<file path="src/rtl/fp_normalize_pkg.sv">
// fp_normalize_pkg: shared constants and state encoding for the small-format FP add/sub normalizer.
package fp_normalize_pkg;
    localparam int EXP_W      = 3;
    localparam int MANT_W_DEF = 4;

    typedef logic [1:0] state_t;
    localparam state_t S_IDLE  = 2'd0;
    localparam state_t S_CHECK = 2'd1;
    localparam state_t S_DONE  = 2'd2;

    // Bit positions inside exp_diff_sign, shared with the exponent datapath
    localparam int SIGN_SUB = 1;
    localparam int SIGN_NZ  = 0;
endpackage

</file>
<file path="src/rtl/fp_normalize.sv">
// fp_normalize: sequential post-add normalizer, one shift per clock until the hidden bit is set.
module fp_normalize
    import fp_normalize_pkg::*;
#(
    parameter int MANT_W = MANT_W_DEF
) (
    input  logic              clk,
    input  logic              rst_n,
    input  logic              start,
    input  logic [MANT_W+1:0] sum_in,
    input  logic [EXP_W-1:0]  exp_big,
    output logic [MANT_W-1:0] mant_norm,
    output logic [EXP_W-1:0]  exp_diff_norm,
    output logic [1:0]        exp_diff_sign,
    output logic              zero,
    output logic              underflow,
    output logic              busy,
    output logic              done
);
    state_t            state;
    logic [MANT_W+1:0] sr;
    logic [EXP_W-1:0]  cnt;
    logic              dir_sub;

    always_ff @(posedge clk or negedge rst_n) begin
        if (!rst_n) begin
            state     <= S_IDLE;
            sr        <= '0;
            cnt       <= '0;
            dir_sub   <= 1'b0;
            zero      <= 1'b0;
            underflow <= 1'b0;
        end else begin
            case (state)
                S_IDLE: if (start) begin
                    sr        <= sum_in;
                    cnt       <= '0;
                    dir_sub   <= 1'b0;
                    zero      <= 1'b0;
                    underflow <= 1'b0;
                    state     <= S_CHECK;
                end
                S_CHECK: if (sr[MANT_W+1]) begin
                    // Carry out: truncating right shift, no sticky bit
                    sr      <= sr >> 1;
                    cnt     <= EXP_W'(1);
                    dir_sub <= 1'b0;
                    state   <= S_DONE;
                end else if (sr[MANT_W]) begin
                    state <= S_DONE;
                end else if (sr == '0) begin
                    zero  <= 1'b1;
                    state <= S_DONE;
                end else if (cnt == exp_big) begin
                    underflow <= 1'b1;
                    state     <= S_DONE;
                end else begin
                    sr      <= sr << 1;
                    cnt     <= cnt + 1'b1;
                    dir_sub <= 1'b1;
                end
                default: state <= S_IDLE;
            endcase
        end
    end

    assign mant_norm               = sr[MANT_W-1:0];
    assign exp_diff_norm           = cnt;
    assign exp_diff_sign[SIGN_SUB] = dir_sub;
    assign exp_diff_sign[SIGN_NZ]  = cnt != '0;
    assign busy                    = state == S_CHECK;
    assign done                    = state == S_DONE;
endmodule

</file>
<file path="config.mk">
export PLATFORM = ihp-sg13g2
export DESIGN_NAME = fp_normalize
export DESIGN_NICKNAME = d
export VERILOG_FILES = /design/src/rtl/fp_normalize_pkg.sv /design/src/rtl/fp_normalize.sv
export SDC_FILE = /design/constraint.sdc
export NUM_CORES = 1
export LEC_CHECK = 0
export ABC_AREA = 1
export BUFFER_PORTS_ARGS = -buffer_cell sg13g2_buf_4
export CAP_MARGIN = 20
export CORE_AREA = 20 20 83 86
export DETAILED_ROUTE_END_ITERATION = 6
export DIE_AREA = 0 0 103 106
export PLACE_DENSITY = 0.59
export RECOVER_POWER = 100
export SYNTH_ARGS = -nofsm -noshare
export SYNTH_HDL_FRONTEND = slang
export SYNTH_SLANG_ARGS = --single-unit
</file>
<file path="constraint.sdc">
create_clock -name clk -period 1.4 [get_ports clk]
set_input_delay 0.28 -clock clk [delete_from_list [all_inputs] [get_ports clk]]
set_output_delay 0.28 -clock clk [all_outputs]
set_load 0.05 [all_outputs]
</file>
==> results.md, run 1 <==
- The portion of the post-synthesis area used by sequential elements is 47.6%.
- For this run, the share of the core covered by cells in the final layout is 45.0%.
- The number of pins with negative max-slew slack in the final report was 0.
- The arrival time of the worst setup path is 1.27 ns.
- The count of cells in the finished layout, fillers not included, comes to 130.
- The netlist uses 16 different library cells.
- The layout net count is between 100 and 150.
- STA classifies the critical path startpoint as a flop.
- The vias after detailed routing is 716.
- The via count of the first global-routing pass was 779.
- The longest clock path from root to sink contains 2 buffers.
- Setup total negative slack on the finished layout was measured at 0 ns.
- For this design the ratio of total power to cell area is 1030 mW/mm2.
- After clock tree synthesis, the repair step resized 0 gates.
- The initial antenna violation count came to 0.
- The path class of the lowest-slack min-delay path is in2reg.
- The total wirelength of the detailed-routed design is approximately 2900 um.
- During tapcell insertion the tool placed 0 well taps.
- The time the worst path needs with I/O delays and setup is 1.20 ns.
- The floorplan step defined a die boundary enclosing approximately 0.011 mm2.
- Hold repair after CTS inserted 0 buffers.
- The number of setup violations in the final report is 0.
- Data on the critical path is required at its endpoint by roughly 1.5 ns.
- The maximum vdd ir drop is 10.2 mV.
- Setup repair after global routing left no endpoint under its margin.
- The root buffer cell is buf_2.
- The detailed-route DRC error count is 0.
- For the pin with the worst max-slew slack, the measured transition is approximately 0.24 ns.
- The die is 106 um tall.
- From synthesis to final layout, the design area changed by 17.7%.
- The maximum clock frequency is slightly above 0.8 GHz.
- The standard cell core area is 0.00377 mm2.
- The wire length per cell after detailed routing is 22.0 um.
- The number of filler instances in the final layout is roughly 250.
- The endpoint type of the worst setup path is a flop.
- At the end of routability-driven placement, the weighted congestion stood at 0.513.
- The global route total overflow is 0.
- Once the clock tree was built, the setup fixing pass inserted 0 buffers.
- The post-placement cell count is 127.
- After synthesis the netlist holds a flip-flop and latch count of 14.
- The type of the worst setup path is reg2reg.
- The number of rows in the core area is 16.
- The number of endpoints with negative hold slack in the final report is 0.
- The average cell area after synthesis is 13.9 um2.
- The number of warnings reported in the yosys synthesis log is 1.
- Across every metal layer, demand over resource in global routing totals slightly above 4%.
- For this block, the initial DRC count from the detailed router was 25.
- The clock arrives with 0.00231 ns of skew.
- In this run the cell area of the synthesized design comes to 0.00144 mm2.
- The largest net degree at the start of global routing is 9.
- The die is 103 um wide.
- In this run the worst path has a maximum fanout of 6.
- The max-fanout violation count was 0.
- For this design the static power due to leakage is approximately 140 nW.
- In this run the remaining antenna-violating nets after routing total 0.
- The cell count after synthesis is 104.
- The clock transition time at the flip-flop clock pins of the worst setup and hold paths is 0.08 ns.
- The number of antenna diodes is 0.
- The leading cell type in the layout, fill and taps excluded is nand2_1.
- The starting density of the core is 38.2%.
- The TritonCTS clock tree is done.
- The number of optimization iterations in the first detailed-route pass is 4.
- The flow ran to the end, and the final reports show no timing, DRC or antenna violations.
- The worst path uses 86.0% of the clock period.
- Input and output buffers added on the ports amount to 24.
- The fraction of final layout cells with drive strength greater than 1 is 14.6%.
- The number of clock buffers added by TritonCTS is 3.
- The overall power consumption is 1.74 mW.
- When the netlist entered floorplanning its net count stood at roughly 120.
- After routing the design area is 0.00170 mm2.
- The tool flagged a number of max-cap violations equal to 0.
- In this run the number of H-tree levels came out at 1.
- The via density per instance is 5.51.
- Leaving out fill and tap cells, the most frequent cells in the layout are 25 x nand2_1, 18 x buf_1, 14 x inv_1, 14 x dfrbpq_1, 10 x buf_4.
- The clock drives 14 sinks.
- Measured against its own limit, the worst slew margin works out to 90.4%.
- At the later pin of the worst-skew pair, clock insertion delay measures 0.18 ns.
- The detailed placer's ending HPWL is 2350 um.
- The global-route wire length before repair is 4780 um.
- The placement-stage cell area is 0.00178 mm2.
- The count of boundary I/O pins is 25.
-- logic make-up (layout without fill, tap and decap cells) --
logic type | count (synthesis) | in the layout | synth area share (%)
buffers and inverters | 21 | 47 | 9.31
and+or+nand+nor | 47 | 47 | 26.8
xor gates and xnor gates | 4 | 4 | 4.03
AOI/OAI and AO/OA | 18 | 18 | 12.3
DFF | 14 | 14 | 47.6
-- layout make-up --
class	count	area (um2)	share of cell area, %
Clock buffer	3	27.2	1.60
Inverter	16	98.0	5.77
Multi-Input combinational cell	69	611	36.0
Sequential cell	14	686	40.4
Timing Repair Buffer	28	276	16.2
-- per-stage QoR --
| step | hold WS [ns] | setup WS [ns] |
|---|---|---|
| 2_1_floorplan | 0.275 | 0.306 |
| 3_3_place_gp | 0.279 | 0.180 |
| 3_5_place_dp | 0.291 | 0.150 |
| 4_1_cts | 0.251 | 0.190 |
| 5_1_grt | 0.245 | 0.0294 |
| 6_report | 0.253 | 0.196 |
-- layer usage --
metal | vias to the layer above | wire length, um | GRT usage, %
Metal5 | - | 0 | 0
Metal4 | 0 | 40 | 0
Metal2 | 316 | 1440 | 10.5
Metal1 | 396 | - | -
Metal3 | 4 | 1380 | 6.35
-- critical path: stages (launching register included) --
cell	delay [ns]
dfrbpq_1	0.25
xnor2_1	0.11
nand3_1	0.23
nand2_2	0.09
nand2_1	0.06
nand2_1	0.07
buf_1	0.14
nand2_1	0.09
nand2_1	0.05
-- cell usage after synthesis --
library cell	n	share of area, %
nand2_1	23	12
xnor2_1	4	4.0
a21oi_2	1	1.0
inv_1	14	5.3
inv_4	2	1.5
o21ai_1	8	5.0
a22oi_1	5	3.8
dfrbpq_1	14	48
nand2_2	3	2.3
a21oi_1	4	2.5
nor2_1	8	4.0
nand3_1	6	3.8
nor3_1	1	0.63
buf_1	5	2.5
nor2_2	3	2.3
nand4_1	3	2.3
-- final timing paths --
check                                 start        end  slack (ns)  cells after the start
max reg2reg                exp_diff_norm[0]      sr[3]        0.20                      8
min                               sum_in[5]      sr[5]        0.25                      3
max                        exp_diff_norm[0]      sr[3]        0.20                      8
max in group asynchronous             rst_n  underflow        0.70                      2
min in group asynchronous             rst_n      sr[2]        0.45                      1
min reg2reg                            zero       zero        0.30                      2
-- sequential cells by signal (all words and copies together), names as in the netlist --
signal	count
sr	6
dir_sub	1
underflow	1
state	2
exp_diff_norm	3
zero	1
-- power breakdown --
part,internal (mW),switching [mW]
Clock,0.0434,0.0822
Combinational,0.209,0.554
Sequential,0.759,0.0961
Total,1.01,0.733
(Power assumes the default switching activity.)
==> run 2: changes to the inputs <==
--- a/config.mk
+++ b/config.mk
@@ -6,13 +6,14 @@
 export NUM_CORES = 1
 export LEC_CHECK = 0
 export ABC_AREA = 1
-export BUFFER_PORTS_ARGS = -buffer_cell sg13g2_buf_4
+export BUFFER_PORTS_ARGS = -buffer_cell sg13g2_buf_2
 export CAP_MARGIN = 20
 export CORE_AREA = 20 20 83 86
 export DETAILED_ROUTE_END_ITERATION = 6
 export DIE_AREA = 0 0 103 106
 export PLACE_DENSITY = 0.59
 export RECOVER_POWER = 100
+export REMOVE_ABC_BUFFERS = 1
 export SYNTH_ARGS = -nofsm -noshare
 export SYNTH_HDL_FRONTEND = slang
 export SYNTH_SLANG_ARGS = --single-unit
==> results.md, run 2 (synthesis results as in run 1) <==
- Data on the critical path arrives at its endpoint at about 0.93 ns.
- The global-route wire length before repair is 4670 um.
- The number of optimization iterations in the first detailed-route pass is 4.
- After clock tree synthesis, the clock-pin slew on the worst setup and hold paths is roughly 0.070 ns.
- Summed over all layers, the global routing overflow is 0.
- The portion of total power attributed to sequential cells is 49.3%.
- The layout has 252 filler cells.
- The post-route clock skew is 0.00457 ns.
- The port buffer count is 24.
- Detailed placement ended at an HPWL of 2450 um.
- The static power due to leakage is about 140 nW.
- The number of pins with negative max-slew slack in the final report was 0.
- The tool flagged a number of max-cap violations equal to 0.
- The post-cts hold buffer count is 0.
- The total global routing track utilization is 4.00%.
- The post-CTS repair timing setup buffer count is 0.
- The max-fanout violation count is 0.
- On the critical path the largest part of the delay comes from buffers and inverters.
- The top cell types in the final layout, fill and taps aside, are 24 x nand2_1, 18 x buf_1, 14 x inv_1, 14 x dfrbpq_1, 13 x buf_2.
- Counting along the longest clock path gives a buffer depth of 2.
- The critical path launch point type is a flop.
- The number of endpoints with negative hold slack in the final report was 0.
- Among all stages on the critical path, the largest delay is contributed by dfrbpq_1.
- The flow inserted 0 tap cells.
- Cells with a size suffix above 1 make up approximately 15% of the layout.
- The detailed-route DRC error count is 0.
- Ranked by flip-flop count, first place goes to sr.
- The leading cell type in the layout, fill and taps excluded is nand2_1.
- The root buffer cell is buf_2.
- The fraction of Metal3 tracks used by global routing is 6.58%.
- The minimum hold slack is 0.267 ns.
- The wire length per cell after detailed routing is 22.2 um.
- Of the total power, combinational logic draws between 40% and 50%.
- The worst-path maximum fanout is 4.
- The largest net degree at the start of global routing is 9.
- The clock share of power is 7.0%.
- Counting the buffers created by CTS gives 3.
- The depth of the CTS H-tree is 1.
- The weighted congestion at the end of routability-driven global placement is 0.512.
- The type of the worst setup path is reg2out.
- The total of cells resized after clock tree synthesis is 0.
- The cell-internal power is 1.01 mW.
- In this run the power density over the cells is 1060 mW/mm2.
- For this run, global-route usage on Metal4 was measured as 0%.
- The detailed router's first-iteration violation count is 48.
- The tree built by TritonCTS fans out to 14 sinks.
- Setup violations remaining at the end of the flow were counted as 0.
- The critical path goes through inv_4, nor2_1, buf_1.
- The switching power of the nets is 0.733 mW.
- After floorplanning, the core was sized to cover between 0.003 and 0.004 mm2.
- The die extent in x is between 100 and 150 um.
- The number of antenna diodes in the final layout is 0.
- The actual slew at the worst max-slew pin is between 0.2 and 0.25 ns.
- The total wirelength of the detailed-routed design is 2880 um.
- The endpoint type of the worst setup path is a primary output.
- The count of boundary I/O pins is 25.
- The register with the most flip-flops in the layout has 6 of them.
- In this run the core area contains 16 standard-cell rows.
- Setup repair after global routing left no endpoint under its margin.
- The switching power share of the total is 42.1%.
- The overall power consumption is 1.74 mW.
- The delay contributed by the slowest stage of the critical path is 0.26 ns.
- For this configuration, the core starts out at a cell density of about two fifths.
- The TritonCTS clock tree is done.
- The floorplan step defined a die boundary enclosing 0.0109 mm2.
- The time the worst path needs with I/O delays and setup is 1.21 ns.
- The path class of the tightest hold or removal check is in2reg.
- The vias after detailed routing is slightly above 700.
- The flow ran to the end, and the final reports show no timing, DRC or antenna violations.
- The register-to-register path setup slack is roughly 0.20 ns.
- The layout net count is 144.
- The chip height is approximately 110 um.
- The number of antenna-violating nets in the routed design is 0.
- Based on the critical path, the design can be clocked at up to 0.829 GHz.
- The maximum vdd ir drop is 6.59 mV.
- The via density per instance is 5.51.
- The highest-utilization routing layer at the global route stage is Metal2.
- The insertion delay of the later-clocked pin in the worst-skew pair is 0.18 ns.
- The via count of the first global-routing pass was 745.
- The aggregate negative setup slack is 0 ns.
- The initial antenna violation count is 0.
- In the global route stage, Metal2 resource usage came out at 9.89%.
- The count of buffer and inverter cells on the critical path is 2.
- For the worst setup path, the data required time is around 1.1 ns.
- The post-route fraction of the period consumed by the critical path is 86.1%.
- In this run the tightest slew margin relative to its limit is 90.6%.
- Compared with the post-synthesis result, the final layout area differs by 14.2%.
==> run 2: cell types whose count changed in the layout (fill, tap and decap cells not counted) <==
cell     before  now
buf_2         3   13
buf_4        10    0
nand2_1      25   24
nand2_2       1    2
==> run 2: power groups by stage <==
stage                     sequential, mW  combinational [mW]  clock, mW
after global routing               0.875               0.854      0.140
final                              0.857               0.761      0.122
after CTS                          0.861               0.813      0.126
after floorplan                     1.02               0.412          0
after global placement             0.872               0.804          0
after detailed placement           0.875               0.810          0
==> run 2: per-stage QoR <==
step	utilization, %	instance area [um2]	setup slack (ns)	cells
after floorplan	-	1410	0.306	99
after global placement	43.8	1650	0.214	127
after detailed placement	43.8	1650	0.166	127
after CTS	44.5	1680	0.219	130
after global routing	43.7	1650	0.0499	130
final	43.7	1650	0.194	130
==> run 2: final cells by class <==
type | instances | area (um2) | share of cell area (%)
clock buffer | 3 | 27.2 | 1.65
inverter | 16 | 98.0 | 5.95
multi-input combinational | 69 | 615 | 37.3
sequential | 14 | 686 | 41.6
timing repair buffer | 28 | 221 | 13.4
==> run 2: layer usage <==
metal	wire, um	vias to the layer above
Metal1	-	398
Metal2	1430	306
Metal3	1410	12
Metal4	49	0
Metal5	0	-
==> run 2: tightest hold or removal path, stage by stage <==
cell and delay (ns):
buf_2 0.06, nand2_1 0.03, o21ai_1 0.04
==> run 2: worst paths after layout <==
check	start	to	depth (start not counted)
setup / recovery	state[0]	busy	3
hold / removal	sum_in[5]	sr[5]	3
hold reg to reg	zero	zero	2
min in group asynchronous	rst_n	sr[2]	1
max in group asynchronous	rst_n	underflow	2
setup reg to reg	state[0]	exp_diff_norm[2]	7
==> run 3: changes to the inputs <==
--- a/config.mk
+++ b/config.mk
@@ -8,10 +8,10 @@
 export ABC_AREA = 1
 export BUFFER_PORTS_ARGS = -buffer_cell sg13g2_buf_2
 export CAP_MARGIN = 20
-export CORE_AREA = 20 20 83 86
+export CORE_MARGIN = 20
+export CORE_UTILIZATION = 36
 export DETAILED_ROUTE_END_ITERATION = 6
-export DIE_AREA = 0 0 103 106
-export PLACE_DENSITY = 0.59
+export PLACE_DENSITY = 0.58
 export RECOVER_POWER = 100
 export REMOVE_ABC_BUFFERS = 1
 export SYNTH_ARGS = -nofsm -noshare
==> results.md, run 3 (synthesis results as in run 1) <==
- The flow ran to the end, and the final reports show no timing, DRC or antenna violations.
- Once the clock tree was built, the resizer swapped 0 gates to a different size.
- The post-CTS repair timing setup buffer count is 0.
- In this run the most critical hold path is launched from sum_in[5].
- The wire length per cell after detailed routing is ~22 um.
- In this run the critical register-to-register path is launched from exp_diff_norm[0].
- The insertion delay of the later-clocked pin in the worst-skew pair is 0.17 ns.
- The final route contains 725 vias.
- The depth of the worst hold-timing path is 3.
- The post-route clock skew is 0.000260 ns.
- The starting density of the core is about 38%.
- The required time of the critical path is ~1.5 ns.
- The highest-utilization routing layer at the global route stage is Metal2.
- The max-fanout violation count came to 0.
- The library cell used most frequently in the layout, excluding fill and tap cells, is nand2_1.
- 25 I/O pins were placed.
- The layout net count is 144.
- The global route total overflow is 0.
- After layout, the minimum clock period comes to roughly 1.2 ns.
- The detailed router's first-iteration violation count is 47.
- The number of endpoints with negative hold slack in the final report is 0.
- The depth of the CTS H-tree is 1.
- Counting along the longest clock path gives a buffer depth of 2.
- For this run, the top clock speed supported by timing is between 0.8 and 0.9 GHz.
- The initial antenna violation count is 0.
- The port buffer count is 24.
- The number of rows in the core area is 16.
- The via count of the first global-routing pass was 775.
- The total number of clock tree sinks is 14.
- The number of antenna-violating nets in the routed design is 0.
- The worst-case IR drop observed on VDD is 13.6 mV.
- Leaving out fill and tap cells, the most frequent cells in the layout are 24 x nand2_1, 18 x buf_1, 16 x inv_1.
- Dividing the detail-routed via count by the number of cells gives 5.58.
- The number of pins with negative max-slew slack in the final report is 0.
- The number of optimization iterations in the first detailed-route pass is 4.
- The global-route wire length before repair is 4940 um.
- The delay contributed by the slowest stage of the critical path is 0.25 ns.
- The type of the worst setup path is reg2reg.
- The number of flip-flops in the largest register is 6.
- The routed design has 2910 um of wire.
- For this run, design rule violations remaining after detail routing come to 0.
- During tapcell insertion the tool placed 0 well taps.
- For the pin with the worst max-slew slack, the measured transition is 0.232 ns.
- The detailed placer's ending HPWL is 2430 um.
- Setup violations remaining at the end of the flow were counted as 0.
- The TritonCTS clock tree is done.
- The number of maximum-capacitance violations is 0.
- The tree is rooted in a buf_2.
- The placement-stage cell area is approximately 0.0017 mm2.
- The number of filler instances in the final layout is 249.
- The relative area change from synthesis to final layout is 13.7%.
- Walking the worst path, the cells encountered are xnor2_1, nand3_1, nand2_1, nand2_2, nand2_2, buf_1, nand2_1, o21ai_1.
- Setup repair after global routing left no endpoint under its margin.
- Counting the buffers created by CTS gives 3.
- The post-cts hold buffer count is 0.
- Measured along the x axis, the die boundary spans 103 um.
- Entering global routing, the biggest net connects 9 pins.
- The chip height is around 100 um.
- In this run the tightest slew margin relative to its limit is 90.7%.
- Summed over all failing endpoints, the final setup total negative slack is 0 ns.
- The endpoint of the worst register-to-register path is exp_diff_norm[1].
- The standard cell core area is 0.00380 mm2.
- Along the worst path, the maximum fanout reaches 6.
- After layout, the worst path uses between 80% and 90% of the clock period.
- The worst setup path is launched from a flop.
- Counting flops per register, the top entry is sr.
- The post-route cell area is 0.00164 mm2.
- The fraction of final layout cells with drive strength greater than 1 is between 10% and 20%.
- In the global route stage, Metal3 resource usage came out at under 10%.
- Routability-driven placement finished with a final weighted congestion of 0.496.
- The path with the worst hold slack has its endpoint at sr[5].
- The global routing usage on Metal2 is around 10%.
- The largest individual stage delay along the critical path comes from the cell dfrbpq_1.
- The repair_antennas step left the layout with diodes totalling 0.
- The arrival time of the worst setup path is 1.26 ns.
- The register-to-register path setup slack is 0.19 ns.
- The die outline area is 0.0107 mm2.
- Summed over all cells, the static leakage comes to between 100 and 150 nW.
- After clock tree synthesis, the clock-pin slew on the worst setup and hold paths is approximately 0.080 ns.
- After layout, the design draws a total of 1.74 mW.
- The worst hold path belongs to the class in2reg.
- The number of cells on the worst reg-to-reg path is 8.
- Dividing total power by cell area gives a power density of roughly 1100 mW/mm2.
- The endpoint type of the worst setup path is a flop.
- In the global route stage, Metal4 resource usage came out at 0%.
- Global routing used slightly above 4% of the available tracks.
[run 3: changes by cell type in the layout (fill, tap and decap cells not counted)]
cell and change:
inv_4 -2, nor2_1 -1, inv_1 +2, nor2_2 +1
[run 3: critical path, delay by kind of cell, from the launching register on]
kind | cells | cell delay (ns)
xor gates and xnor gates | 1 | 0.12
buffers and inverters | 1 | 0.13
DFF | 1 | 0.25
and+or+nand+nor | 5 | 0.55
AOI/OAI and AO/OA | 1 | 0.04
[run 3: area by class of cell]
class	count	area [um2]	share of cell area (%)
inverters	16	87.1	5.31
flip-flops and latches	14	686	41.8
multi-input cells	69	619	37.7
repair buffers	28	221	13.5
clock buffers	3	27.2	1.66
[run 3: per-layer routing]
layer	vias to the layer above	wire length, um
Metal2	315	1450
Metal1	396	-
Metal3	14	1400
Metal4	0	57
Metal5	-	0
[run 3: where the power goes]
part | switching (mW) | total [mW] | internal [mW]
registers | 0.0958 | 0.855 | 0.760
clock network | 0.0778 | 0.121 | 0.0433
logic | 0.557 | 0.758 | 0.201
[run 3: stage by stage]
stage	hold WS [ns]	setup slack (ns)	cells	utilization (%)
global route	0.270	0.0396	130	43.1
floorplan	0.322	0.306	99	-
detailed placement	0.273	0.179	127	43.5
global placement	0.275	0.225	127	43.5
CTS	0.267	0.225	130	44.2
finish	0.276	0.192	130	43.1
[run 3: worst max path at each step]
stage / to / slack, ns / start / cells past startpoint
after global routing: exp_diff_norm[0] / 0.04 / exp_diff_norm[0] / 8
final: exp_diff_norm[1] / 0.19 / exp_diff_norm[0] / 8
after floorplan: exp_diff_norm[0] / 0.31 / exp_diff_norm[0] / 7
after detailed placement: exp_diff_norm[1] / 0.18 / exp_big[0] / 9
after CTS: exp_diff_norm[1] / 0.22 / exp_diff_norm[0] / 8
after global placement: exp_diff_norm[0] / 0.23 / exp_big[0] / 9
